`config.mk`:
```
export PLATFORM = ihp-sg13g2
export DESIGN_NAME = vga_timing_gen
export DESIGN_NICKNAME = d
export VERILOG_FILES = /design/src/rtl/vga_timing_gen.sv
export SDC_FILE = /design/constraint.sdc
export NUM_CORES = 1
export LEC_CHECK = 0
export BUFFER_PORTS_ARGS = -buffer_cell sg13g2_buf_4
export CORE_ASPECT_RATIO = 1.4
export CORE_UTILIZATION = 48
export DETAILED_ROUTE_END_ITERATION = 16
export GPL_ROUTABILITY_DRIVEN = 0
export PLACE_DENSITY = 0.7
export SLEW_MARGIN = 20
export SYNTH_ARGS = -nofsm -noshare
export SYNTH_HDL_FRONTEND = slang
export SYNTH_SLANG_ARGS = --single-unit
export TNS_END_PERCENT = 1
```
`constraint.sdc`:
```
create_clock -name clk -period 2.05 [get_ports clk]
set_input_delay 0.3075 -clock clk [delete_from_list [all_inputs] [get_ports clk]]
set_output_delay 0.3075 -clock clk [all_outputs]
set_load 0.01 [all_outputs]
```
`src/rtl/vga_timing_gen.sv`:
```
// rtl/vga_timing_gen.sv - VGA horizontal/vertical timing generator with pixel enable
//
// Purpose: divides clk down to a pixel rate, runs the column/row counters and
// produces registered sync, blanking and position outputs for the VGA path.
//
// Ports:
//   clk           system clock, rising-edge active
//   reset         asynchronous, active-high
//   pix_tick      high for the first clk cycle of every pixel period
//   horiz_sync    horizontal sync, at SYNC_POL while asserted
//   vert_sync     vertical sync, at SYNC_POL while asserted
//   video_on      high while the current pixel is in the visible region
//   pixel_column  horizontal counter, 0..H_TOTAL-1
//   pixel_row     vertical counter, 0..V_TOTAL-1
//   frame_start   one-clk pulse as the counters enter (0,0)

module vga_timing_gen #(
    parameter int   CLK_DIV  = 4,
    parameter int   H_ACTIVE = 640,
    parameter int   H_FP     = 16,
    parameter int   H_SYNC   = 96,
    parameter int   H_BP     = 48,
    parameter int   V_ACTIVE = 480,
    parameter int   V_FP     = 10,
    parameter int   V_SYNC   = 2,
    parameter int   V_BP     = 33,
    parameter logic SYNC_POL = 1'b0
) (
    input  logic       clk,
    input  logic       reset,
    output logic       pix_tick,
    output logic       horiz_sync,
    output logic       vert_sync,
    output logic       video_on,
    output logic [9:0] pixel_column,
    output logic [9:0] pixel_row,
    output logic       frame_start
);

    localparam int H_TOTAL = H_ACTIVE + H_FP + H_SYNC + H_BP;
    localparam int V_TOTAL = V_ACTIVE + V_FP + V_SYNC + V_BP;

    localparam logic [3:0] DIV_MAX = 4'(CLK_DIV - 1);
    localparam logic [9:0] HC_MAX  = 10'(H_TOTAL - 1);
    localparam logic [9:0] VC_MAX  = 10'(V_TOTAL - 1);

    // Decode bounds are 11 bits wide so an end bound of exactly 1024 still compares correctly.
    localparam logic [10:0] H_VIS_END  = 11'(H_ACTIVE);
    localparam logic [10:0] H_SYNC_BEG = 11'(H_ACTIVE + H_FP);
    localparam logic [10:0] H_SYNC_END = 11'(H_ACTIVE + H_FP + H_SYNC);
    localparam logic [10:0] V_VIS_END  = 11'(V_ACTIVE);
    localparam logic [10:0] V_SYNC_BEG = 11'(V_ACTIVE + V_FP);
    localparam logic [10:0] V_SYNC_END = 11'(V_ACTIVE + V_FP + V_SYNC);

    logic [3:0] div_q, div_d;
    logic [9:0] hc_q, hc_d;
    logic [9:0] vc_q, vc_d;
    logic       hs_q, hs_d;
    logic       vs_q, vs_d;
    logic       vo_q, vo_d;
    logic       tick_q, tick_d;
    logic       fs_q, fs_d;
    logic       advance;
    logic [10:0] hc_w, vc_w;

    always_comb begin
        advance = (div_q == DIV_MAX);
        div_d   = advance ? 4'd0 : div_q + 4'd1;
        hc_d    = hc_q;
        vc_d    = vc_q;
        if (advance) begin
            if (hc_q == HC_MAX) begin
                hc_d = 10'd0;
                vc_d = (vc_q == VC_MAX) ? 10'd0 : vc_q + 10'd1;
            end else begin
                hc_d = hc_q + 10'd1;
            end
        end

        // Outputs are decoded from the next-state counters so they move on the
        // same edge as the counters themselves.
        hc_w   = {1'b0, hc_d};
        vc_w   = {1'b0, vc_d};
        hs_d   = ((hc_w >= H_SYNC_BEG) && (hc_w < H_SYNC_END)) ? SYNC_POL : ~SYNC_POL;
        vs_d   = ((vc_w >= V_SYNC_BEG) && (vc_w < V_SYNC_END)) ? SYNC_POL : ~SYNC_POL;
        vo_d   = (hc_w < H_VIS_END) && (vc_w < V_VIS_END);
        tick_d = (div_d == 4'd0);
        fs_d   = tick_d && (hc_d == 10'd0) && (vc_d == 10'd0);
    end

    // Counters reset to their final values so the first edge after release
    // is an advance into (0,0) and the first frame is complete.
    always_ff @(posedge clk or posedge reset) begin
        if (reset) begin
            div_q  <= DIV_MAX;
            hc_q   <= HC_MAX;
            vc_q   <= VC_MAX;
            hs_q   <= ~SYNC_POL;
            vs_q   <= ~SYNC_POL;
            vo_q   <= 1'b0;
            tick_q <= 1'b0;
            fs_q   <= 1'b0;
        end else begin
            div_q  <= div_d;
            hc_q   <= hc_d;
            vc_q   <= vc_d;
            hs_q   <= hs_d;
            vs_q   <= vs_d;
            vo_q   <= vo_d;
            tick_q <= tick_d;
            fs_q   <= fs_d;
        end
    end

    assign pix_tick     = tick_q;
    assign horiz_sync   = hs_q;
    assign vert_sync    = vs_q;
    assign video_on     = vo_q;
    assign pixel_column = hc_q;
    assign pixel_row    = vc_q;
    assign frame_start  = fs_q;

endmodule

```
==> results of run 1 <==
==> area by class of cell <==
type                            count  area, µm²
Sequential cell                    29       1420
Multi-Input combinational cell    116       1220
Inverter                           19        103
Fill cell                         306       2240
Clock buffer                        9        131
Timing Repair Buffer               33        428
Clock inverter                      3       16.3
==> power groups by stage <==
stage | clock, mW | combinational (mW) | sequential, mW
after floorplan | 0 | 0.00529 | 0.739
after global placement | 0 | 0.00917 | 0.739
after detailed placement | 0 | 0.00952 | 0.739
after CTS | 0.306 | 0.00949 | 0.731
after global routing | 0.336 | 0.0103 | 0.731
final | 0.296 | 0.00915 | 0.732
==> worst max-delay path, delay by kind of cell, from the launching register on <==
| kind | cells | cell delay (ns) |
|---|---|---|
| AOI/OAI and AO/OA | 2 | 0.40 |
| buffers and inverters | 1 | 0.19 |
| DFF | 1 | 0.22 |
| and+or+nand+nor | 4 | 0.70 |
==> cell families (layout without fill, tap and decap cells) <==
family	count (synthesis)	in the layout
XOR/XNOR	12	12
AND/OR/NAND/NOR	78	78
AO/OA/AOI/OAI	23	23
buffers and inverters	21	64
multiplexers	3	3
flip-flops	29	29
==> flip-flops by register name (all words and copies together), names as in the netlist <==
name / count
pixel_column: 10
pixel_row: 10
div_q: 4
frame_start: 1
horiz_sync: 1
pix_tick: 1
vert_sync: 1
video_on: 1
==> routing by layer <==
layer | track usage, % | routed length, µm | up-vias
Metal2 | 16.9 | 2700 | 601
Metal3 | 8.58 | 1930 | 57
Metal5 | 0 | 0 | -
Metal4 | 0.0768 | 244 | 0
Metal1 | - | - | 690
==> synthesized netlist by cell type (3+ instances only) <==
master / instances / area [µm²]
a21oi_1: 8 / 72.6
a221oi_1: 5 / 72.6
and2_1: 4 / 36.3
dfrbpq_1: 29 / 1420
inv_1: 19 / 103
mux2_1: 3 / 54.4
nand2_1: 17 / 123
nand2b_1: 3 / 27.2
nand3_1: 6 / 54.4
nand4_1: 5 / 54.4
nor2_1: 10 / 72.6
nor3_1: 7 / 63.5
nor4_1: 8 / 87.1
o21ai_1: 8 / 72.6
or2_1: 4 / 36.3
or4_1: 3 / 43.5
xnor2_1: 10 / 145
==> final timing paths <==
| path | startpoint | endpoint | slack, ns |
|---|---|---|---|
| max | div_q[0] | video_on | 0.42 |
| min | pixel_row[8] | pixel_row[8] | 0.31 |
| max reg2reg | div_q[0] | video_on | 0.42 |
| min reg2reg | pixel_row[8] | pixel_row[8] | 0.31 |
| max in group asynchronous | reset | pixel_column[8] | 1.31 |
| min in group asynchronous | reset | pixel_column[3] | 0.45 |
==> through the flow <==
stage / cells / hold slack [ns] / cell area [µm²] / setup WS (ns)
finish: 209 / 0.310 / 3310 / 0.420
global route: 209 / 0.331 / 3310 / 0.266
CTS: 209 / 0.309 / 3310 / 0.427
detailed placement: 197 / 0.299 / 3170 / 0.440
global placement: 197 / 0.298 / 3170 / 0.470
floorplan: 166 / 0.281 / 2780 / 0.578
==> out/metrics.csv, run 1 <==
stage,metric,value,unit
clocking,CTS tree,built,
die,Starting Density,50.0,%
min_path,hold path cells,1,
timing,Final setup viols,0,
clocking,Resize count post-CTS,0,
timing,Final Hold Fails,0,
clocking,post-CTS setup buffer count,0,
finish,share of cells above drive strength 1,17.7,%
synth,post-synthesis mux area share,1.96,%
synth,post-synthesis xor/xnor area fraction,6.27,%
timing,max-fanout violation count,0,
clocking,maximum buffer depth of the clock tree,2,
pwr,Flop pwr share,70.6,%
critical_path,Critical Path Max Stage Delay,0.27,ns
critical_path,Crit-path slowest cell,a221oi_1,
timing,Final Skew,0.00406,ns
pwr,Tot Pwr,1.04,mW
die,Die W,99.3,µm
finish,most frequent cells in the layout,"buf_4, dfrbpq_1, inv_1, nand2_1",
global_routing,initial antenna violation count,0,
place,HPWL after DPL,3840,µm
timing,setup TNS,0,ns
routing,Vias,1348,
pwr,pwr/cell area,313,nW/µm²
clocking,clk sinks,29,
routing,via density per instance,6.45,
synth,syn avg cell area,16.7,µm²
die,Core Area,5550,µm²
routing,ANT nets after route,0,
finish,final core utilization,59.7,%
synth,Synth Register Bits,29,
routing,initial drt markers,144,
synth,Synth Flop Type,dfrbpq_1,
pwr,switching part of the total power,13.4,%
pwr,clock share of power,28.5,%
die,Tap Count,0,
critical_path,worst-path maximum fanout,8,
pwr,leak pwr,157,nW
synth,Syn Inst Count,166,
die,die span in y,125,µm
finish,"most common cell after layout, fill and taps aside",buf_4,
global_routing,vias in the first global route,1306,
timing,fin. max-slew vios,0,
synth,largest family of logic cells by synthesized area,simple AND/OR/NAND/NOR gates,
timing,pin slew with the least headroom to its limit,0.278,ns
pwr,Comb pwr share,0.9,%
critical_path,Reg2Reg Depth,7,
pwr,Max VDD drop,0.00257,V
synth,YS warnings,1,
synth,Simple-Gate Fraction of Synth Area,26.8,%
clocking,H-tree Lvls,3,
critical_path,CP required,2.16,ns
global_routing,largest net degree at the start of global routing,9,
global_routing,first-pass GRT wire length,8130,µm
critical_path,crit-path cells,nor4_2 > nand3_1 > buf_1 > or2_1 > a221oi_1 > o21ai_1 > and3_1,
critical_path,Worst EP arrival,1.74,ns
critical_path,CP endpoint kind,flop,
outcome,status,finished clean,
place,Port-buffer cells,26,
finish,Area Overhead vs Synth,19.3,%
critical_path,Crit Path Category,flop to flop,
timing,post-route clock period utilization,79.5,%
timing,RSZ-0062 raised after global routing,false,
clocking,CTS Root Buffer Type,buf_4,
routing,WL/cell,23.3,µm
timing,Max Clk Rate,613,MHz
critical_path,startpoint types,flop,
pwr,Pint,898,µW
clocking,hold_buf cts,0,
clocking,Num CTS Buffers,9,
timing,Slew headroom,88.9,%
die,ports placed on the boundary,27,
routing,DRC,0,
pwr,switching power total,139,µW
clocking,clock-pin slew on the worst setup and hold paths,0.04,ns
synth,Synth cell types,29,
global_routing,grt ovf,0,
synth,sequential share of the synthesized area,51.1,%
job,Max-Cap Viols,0,
global_routing,Total GRT Usage,6.19,%
synth,syn_nets,168,
finish,ANT cells,0,
timing,Tmin final,1.63,ns
die,Core Rows,23,
die,Die ar.,12400,µm²
min_path,Hold Crit Class,flop to flop,
finish,Final #Nets,210,
routing,TritonRoute pass-1 iters,4,
clocking,clock latency on the worst-skew pair,0.22,ns
synth,Compound-Gate Fraction of Synth Area,8.69,%
synth,synthesized area,2780,µm²
routing,"wirelength, routed",4880,µm
Note: power is estimated with default switching activity, not from simulation.
==> run 2: changes to the inputs <==
PLACE_DENSITY = 0.73   (was 0.7)
clock period = 1.48 ns   (was 2.05 ns; I/O delays follow)
==> out/metrics.csv, run 2 (same netlist as run 1, synthesis figures left out) <==
stage,metric,value,unit
routing,"wirelength, routed",5140,µm
clocking,clock latency on the worst-skew pair,0.22,ns
timing,pin slew with the least headroom to its limit,0.242,ns
die,Starting Density,50.0,%
min_path,Hold Crit Class,flop to flop,
clocking,Num CTS Buffers,9,
clocking,Resize count post-CTS,0,
finish,share of cells above drive strength 1,19.8,%
routing,DRC,0,
finish,fin cells,217,
place,Placed Cells incl. Taps,205,
routing,via density per instance,6.28,
critical_path,crit-path cells,nor4_2 > nand4_1 > mux2_1 > or4_1 > nor4_1 > and4_1,
timing,Slew headroom,90.4,%
outcome,status,finished clean,
clocking,maximum buffer depth of the clock tree,2,
die,Core Rows,23,
timing,Final WS setup,0.101,ns
clocking,clk sinks,29,
timing,Hold WS,0.309,ns
timing,fin. max-slew vios,0,
critical_path,startpoint types,flop,
min_path,hold endpoint,div_q[1],
critical_path,Crit-path slowest cell,dfrbpq_1,
global_routing,vias in the first global route,1350,
timing,Max Clk Rate,725,MHz
global_routing,largest net degree at the start of global routing,9,
critical_path,CP endpoint kind,flop,
routing,ANT nets after route,0,
min_path,hold path cells,1,
finish,most frequent cells in the layout,"buf_4, dfrbpq_1, inv_1, nand2_1, buf_1",
timing,Final setup viols,0,
critical_path,Reg-to-Reg Start,div_q[3],
finish,multi-input logic area,1240,µm²
critical_path,worst-path maximum fanout,5,
timing,Tmin final,1.38,ns
place,Port-buffer cells,26,
timing,Final Skew,0.00712,ns
die,Tap Count,0,
die,Die ar.,12400,µm²
clocking,CTS tree,built,
routing,TritonRoute pass-1 iters,6,
die,Core Area,5550,µm²
finish,ANT cells,0,
place,HPWL after DPL,4020,µm
place,dpl ws,0.0766,ns
critical_path,reg2reg end,frame_start,
global_routing,first-pass GRT wire length,8520,µm
pwr,pwr/cell area,425,nW/µm²
finish,"most common cell after layout, fill and taps aside",buf_4,
pwr,Max VDD drop,0.00499,V
die,die span in y,125,µm
finish,Final #Nets,218,
die,ports placed on the boundary,27,
clocking,hold_buf cts,0,
timing,Final Hold Fails,0,
clocking,CTS Root Buffer Type,buf_4,
die,Die W,99.3,µm
timing,RSZ-0062 raised after global routing,true,
global_routing,grt ovf,0,
routing,WL/cell,23.7,µm
critical_path,Worst path depth,6,
critical_path,Worst EP arrival,1.48,ns
global_routing,Total GRT Usage,6.45,%
timing,max-fanout violation count,0,
clocking,clock-pin slew on the worst setup and hold paths,0.04,ns
critical_path,Top Family by Delay on Critical Path,simple AND/OR/NAND/NOR gates,
routing,Vias,1363,
clocking,H-tree Lvls,3,
routing,initial drt markers,108,
finish,FILL cells,311,
critical_path,Buf/Inv on CP,0,
timing,setup TNS,0,ns
critical_path,flop2flop setup slack,0.10,ns
global_routing,initial antenna violation count,0,
critical_path,CP required,1.58,ns
critical_path,Crit Path Category,flop to flop,
critical_path,Critical Path Max Stage Delay,0.23,ns
finish,sequential cell area,1420,µm²
clocking,post-CTS setup buffer count,0,
timing,post-route clock period utilization,93.1,%
min_path,Hold Startpoint,div_q[1],
pwr,leak pwr,150,nW
finish,Area Overhead vs Synth,22.4,%
job,Max-Cap Viols,0,
critical_path,Reg2Reg Depth,6,
-- run 2: changes by cell type in the layout (fill, tap and decap cells not counted) --
cell | before | now
and3_2 | 0 | 1
buf_2 | 0 | 3
nor4_1 | 8 | 6
and3_1 | 2 | 1
buf_1 | 7 | 12
nor4_2 | 1 | 3
-- run 2: through the flow --
| stage | instance area, µm² | utilization (%) | power, mW |
|---|---|---|---|
| floorplan | 2780 | - | 1.03 |
| finish | 3400 | 61.3 | 1.44 |
| global placement | 3230 | 58.2 | 1.04 |
| CTS | 3380 | 60.8 | 1.45 |
| detailed placement | 3230 | 58.2 | 1.04 |
| global route | 3400 | 61.3 | 1.49 |
-- run 2: how the worst max path moves through the flow --
| stage | startpoint | endpoint | slack (ns) |
|---|---|---|---|
| after floorplan | div_q[0] | frame_start | 0.008 |
| after global placement | div_q[1] | frame_start | 0.12 |
| after detailed placement | div_q[1] | frame_start | 0.08 |
| after CTS | div_q[1] | frame_start | 0.07 |
| after global routing | div_q[3] | frame_start | -0.009 |
| final | div_q[3] | frame_start | 0.10 |
-- run 2: final cells by class --
| type | instances | share of cell area (%) |
|---|---|---|
| timing repair buffer | 41 | 14.5 |
| sequential | 29 | 41.8 |
| clock inverter | 3 | 0.480 |
| clock buffer | 9 | 3.84 |
| inverter | 19 | 3.04 |
| multi-input combinational | 116 | 36.4 |
-- run 2: layer usage --
metal | up-vias | track usage [%] | routed length (µm)
Metal3 | 43 | 8.39 | 1960
Metal5 | - | 0 | 0
Metal4 | 0 | 0.230 | 229
Metal2 | 616 | 18.2 | 2950
Metal1 | 704 | - | -
-- run 2: power breakdown --
group	internal [mW]	switching, mW
Sequential	1.01	0
Clock	0.228	0.190
Combinational	0.00282	0.0104
-- run 2: worst register-to-register path: cells and delay by family, from the launching register on --
kind	cells	stage delay, ns
muxes	1	0.18
and+or+nand+nor	5	0.85
DFF	1	0.23
==> run 3: changes to the inputs <==
ABC_CLOCK_PERIOD_IN_PS = 1480   (was default)
CORE_ASPECT_RATIO = default   (was 1.4)
RECOVER_POWER = 50   (was default)
==> out/metrics.csv, run 3 (same netlist as run 1, synthesis figures left out) <==
stage,metric,value,unit
outcome,status,finished clean,
die,Starting Density,51.3,%
timing,Final WS setup,0.0724,ns
pwr,leak pwr,143,nW
job,Max-Cap Viols,0,
critical_path,Critical Path Max Stage Delay,0.21,ns
min_path,Hold Crit Class,flop to flop,
clocking,clock-pin slew on the worst setup and hold paths,0.04,ns
place,placed instance area,3260,µm²
routing,Vias,1391,
critical_path,Crit-path slowest cell,or4_1,
min_path,Hold Startpoint,pixel_row[8],
routing,"wirelength, routed",4960,µm
clocking,CTS tree,built,
timing,Max Clk Rate,710,MHz
critical_path,Top Family by Delay on Critical Path,simple AND/OR/NAND/NOR gates,
pwr,Max VDD drop,0.00332,V
timing,Final Hold Fails,0,
place,Port-buffer cells,26,
finish,Area Overhead vs Synth,23.0,%
die,ports placed on the boundary,27,
timing,Final setup viols,0,
die,Core Area,5410,µm²
routing,DRC,0,
critical_path,Worst EP arrival,1.51,ns
global_routing,vias in the first global route,1326,
critical_path,crit-path cells,nor4_2 > buf_1 > nand4_1 > mux2_1 > or4_1 > nor4_1 > and4_1,
place,HPWL after DPL,3870,µm
timing,Hold WS,0.306,ns
critical_path,reg2reg end,frame_start,
finish,fin cells,221,
finish,"most common cell after layout, fill and taps aside",dfrbpq_1,
timing,Final Skew,0.00556,ns
critical_path,Buf/Inv on CP,1,
die,Die W,111,µm
timing,setup TNS,0,ns
min_path,hold path cells,1,
finish,Post-Layout Inst Area,3420,µm²
die,Core Rows,19,
critical_path,startpoint types,flop,
place,Placed Cells incl. Taps,208,
timing,max-fanout violation count,0,
pwr,pwr/cell area,421,nW/µm²
clocking,clock latency on the worst-skew pair,0.22,ns
die,Die ar.,12300,µm²
clocking,H-tree Lvls,3,
routing,initial drt markers,67,
critical_path,Reg2Reg Depth,7,
routing,WL/cell,22.5,µm
die,Tap Count,0,
critical_path,Crit Path Category,flop to flop,
critical_path,flop2flop setup slack,0.07,ns
finish,most frequent cells in the layout,"dfrbpq_1, buf_4, inv_1, buf_1, nand2_1",
critical_path,CP required,1.58,ns
global_routing,largest net degree at the start of global routing,9,
finish,ANT cells,0,
min_path,hold endpoint,pixel_row[8],
critical_path,CP endpoint kind,flop,
routing,via density per instance,6.29,
global_routing,Total GRT Usage,5.83,%
clocking,maximum buffer depth of the clock tree,2,
timing,RSZ-0062 raised after global routing,true,
critical_path,Reg-to-Reg Start,div_q[3],
critical_path,worst-path maximum fanout,3,
finish,Final #Nets,222,
place,dpl ws,0.0467,ns
global_routing,grt ovf,0,
timing,Slew headroom,90.9,%
die,die span in y,111,µm
timing,fin. max-slew vios,0,
clocking,hold_buf cts,0,
clocking,CTS Root Buffer Type,buf_4,
routing,TritonRoute pass-1 iters,4,
timing,Tmin final,1.41,ns
routing,ANT nets after route,0,
timing,post-route clock period utilization,95.1,%
clocking,clk sinks,29,
clocking,Num CTS Buffers,9,
global_routing,first-pass GRT wire length,7950,µm
timing,pin slew with the least headroom to its limit,0.229,ns
global_routing,initial antenna violation count,0,
finish,share of cells above drive strength 1,15.4,%
-- run 3: layout make-up --
type / instances / area, µm²
inverters: 19 / 103
fillers: 285 / 2000
repair buffers: 45 / 508
multi-input cells: 116 / 1240
flip-flops and latches: 29 / 1420
clock buffers: 9 / 131
clock inverters: 3 / 16.3
-- run 3: report_power, final --
| group | switching, mW | internal [mW] |
|---|---|---|
| sequential | 0 | 1.01 |
| combinational | 0.0101 | 0.00270 |
| clock | 0.183 | 0.228 |
-- run 3: worst max path at each step --
stage | cells after the start | slack, ns | start | end
after floorplan | 7 | 0.008 | div_q[0] | frame_start
after global placement | 7 | 0.10 | div_q[1] | frame_start
after detailed placement | 7 | 0.05 | div_q[1] | frame_start
after CTS | 7 | 0.04 | div_q[1] | frame_start
after global routing | 6 | -0.02 | pixel_column[7] | vert_sync
final | 7 | 0.07 | div_q[3] | frame_start
-- run 3: through the flow --
step / util (%) / total power [mW]
4_1_cts: 62.9 / 1.45
2_1_floorplan: - / 1.03
3_5_place_dp: 60.1 / 1.04
5_1_grt: 63.1 / 1.49
6_report: 63.1 / 1.44
3_3_place_gp: 60.1 / 1.04
-- run 3: routing by layer --
| layer | share of wire, % | wire length [µm] | track usage [%] | up-vias |
|---|---|---|---|---|
| Metal5 | 0 | 0 | 0 | - |
| Metal4 | 4.7 | 234 | 0.0390 | 0 |
| Metal3 | 41 | 2060 | 8.47 | 55 |
| Metal2 | 54 | 2670 | 15.8 | 623 |
| Metal1 | - | - | - | 713 |
-- run 3: worst register-to-register path: stages, from the launching register on --
cell	delay, ns
dfrbpq_1	0.19
nor4_2	0.18
buf_1	0.12
nand4_1	0.18
mux2_1	0.17
or4_1	0.21
nor4_1	0.10
and4_1	0.16
-- run 3: repair_timing --
| item | CTS | global route |
|---|---|---|
| setup buffers | 0 | 1 |
| endpoints found under the hold margin | 0 | 0 |
| gates resized for setup | 0 | 4 |
| setup endpoints to repair | 0 | 4 |
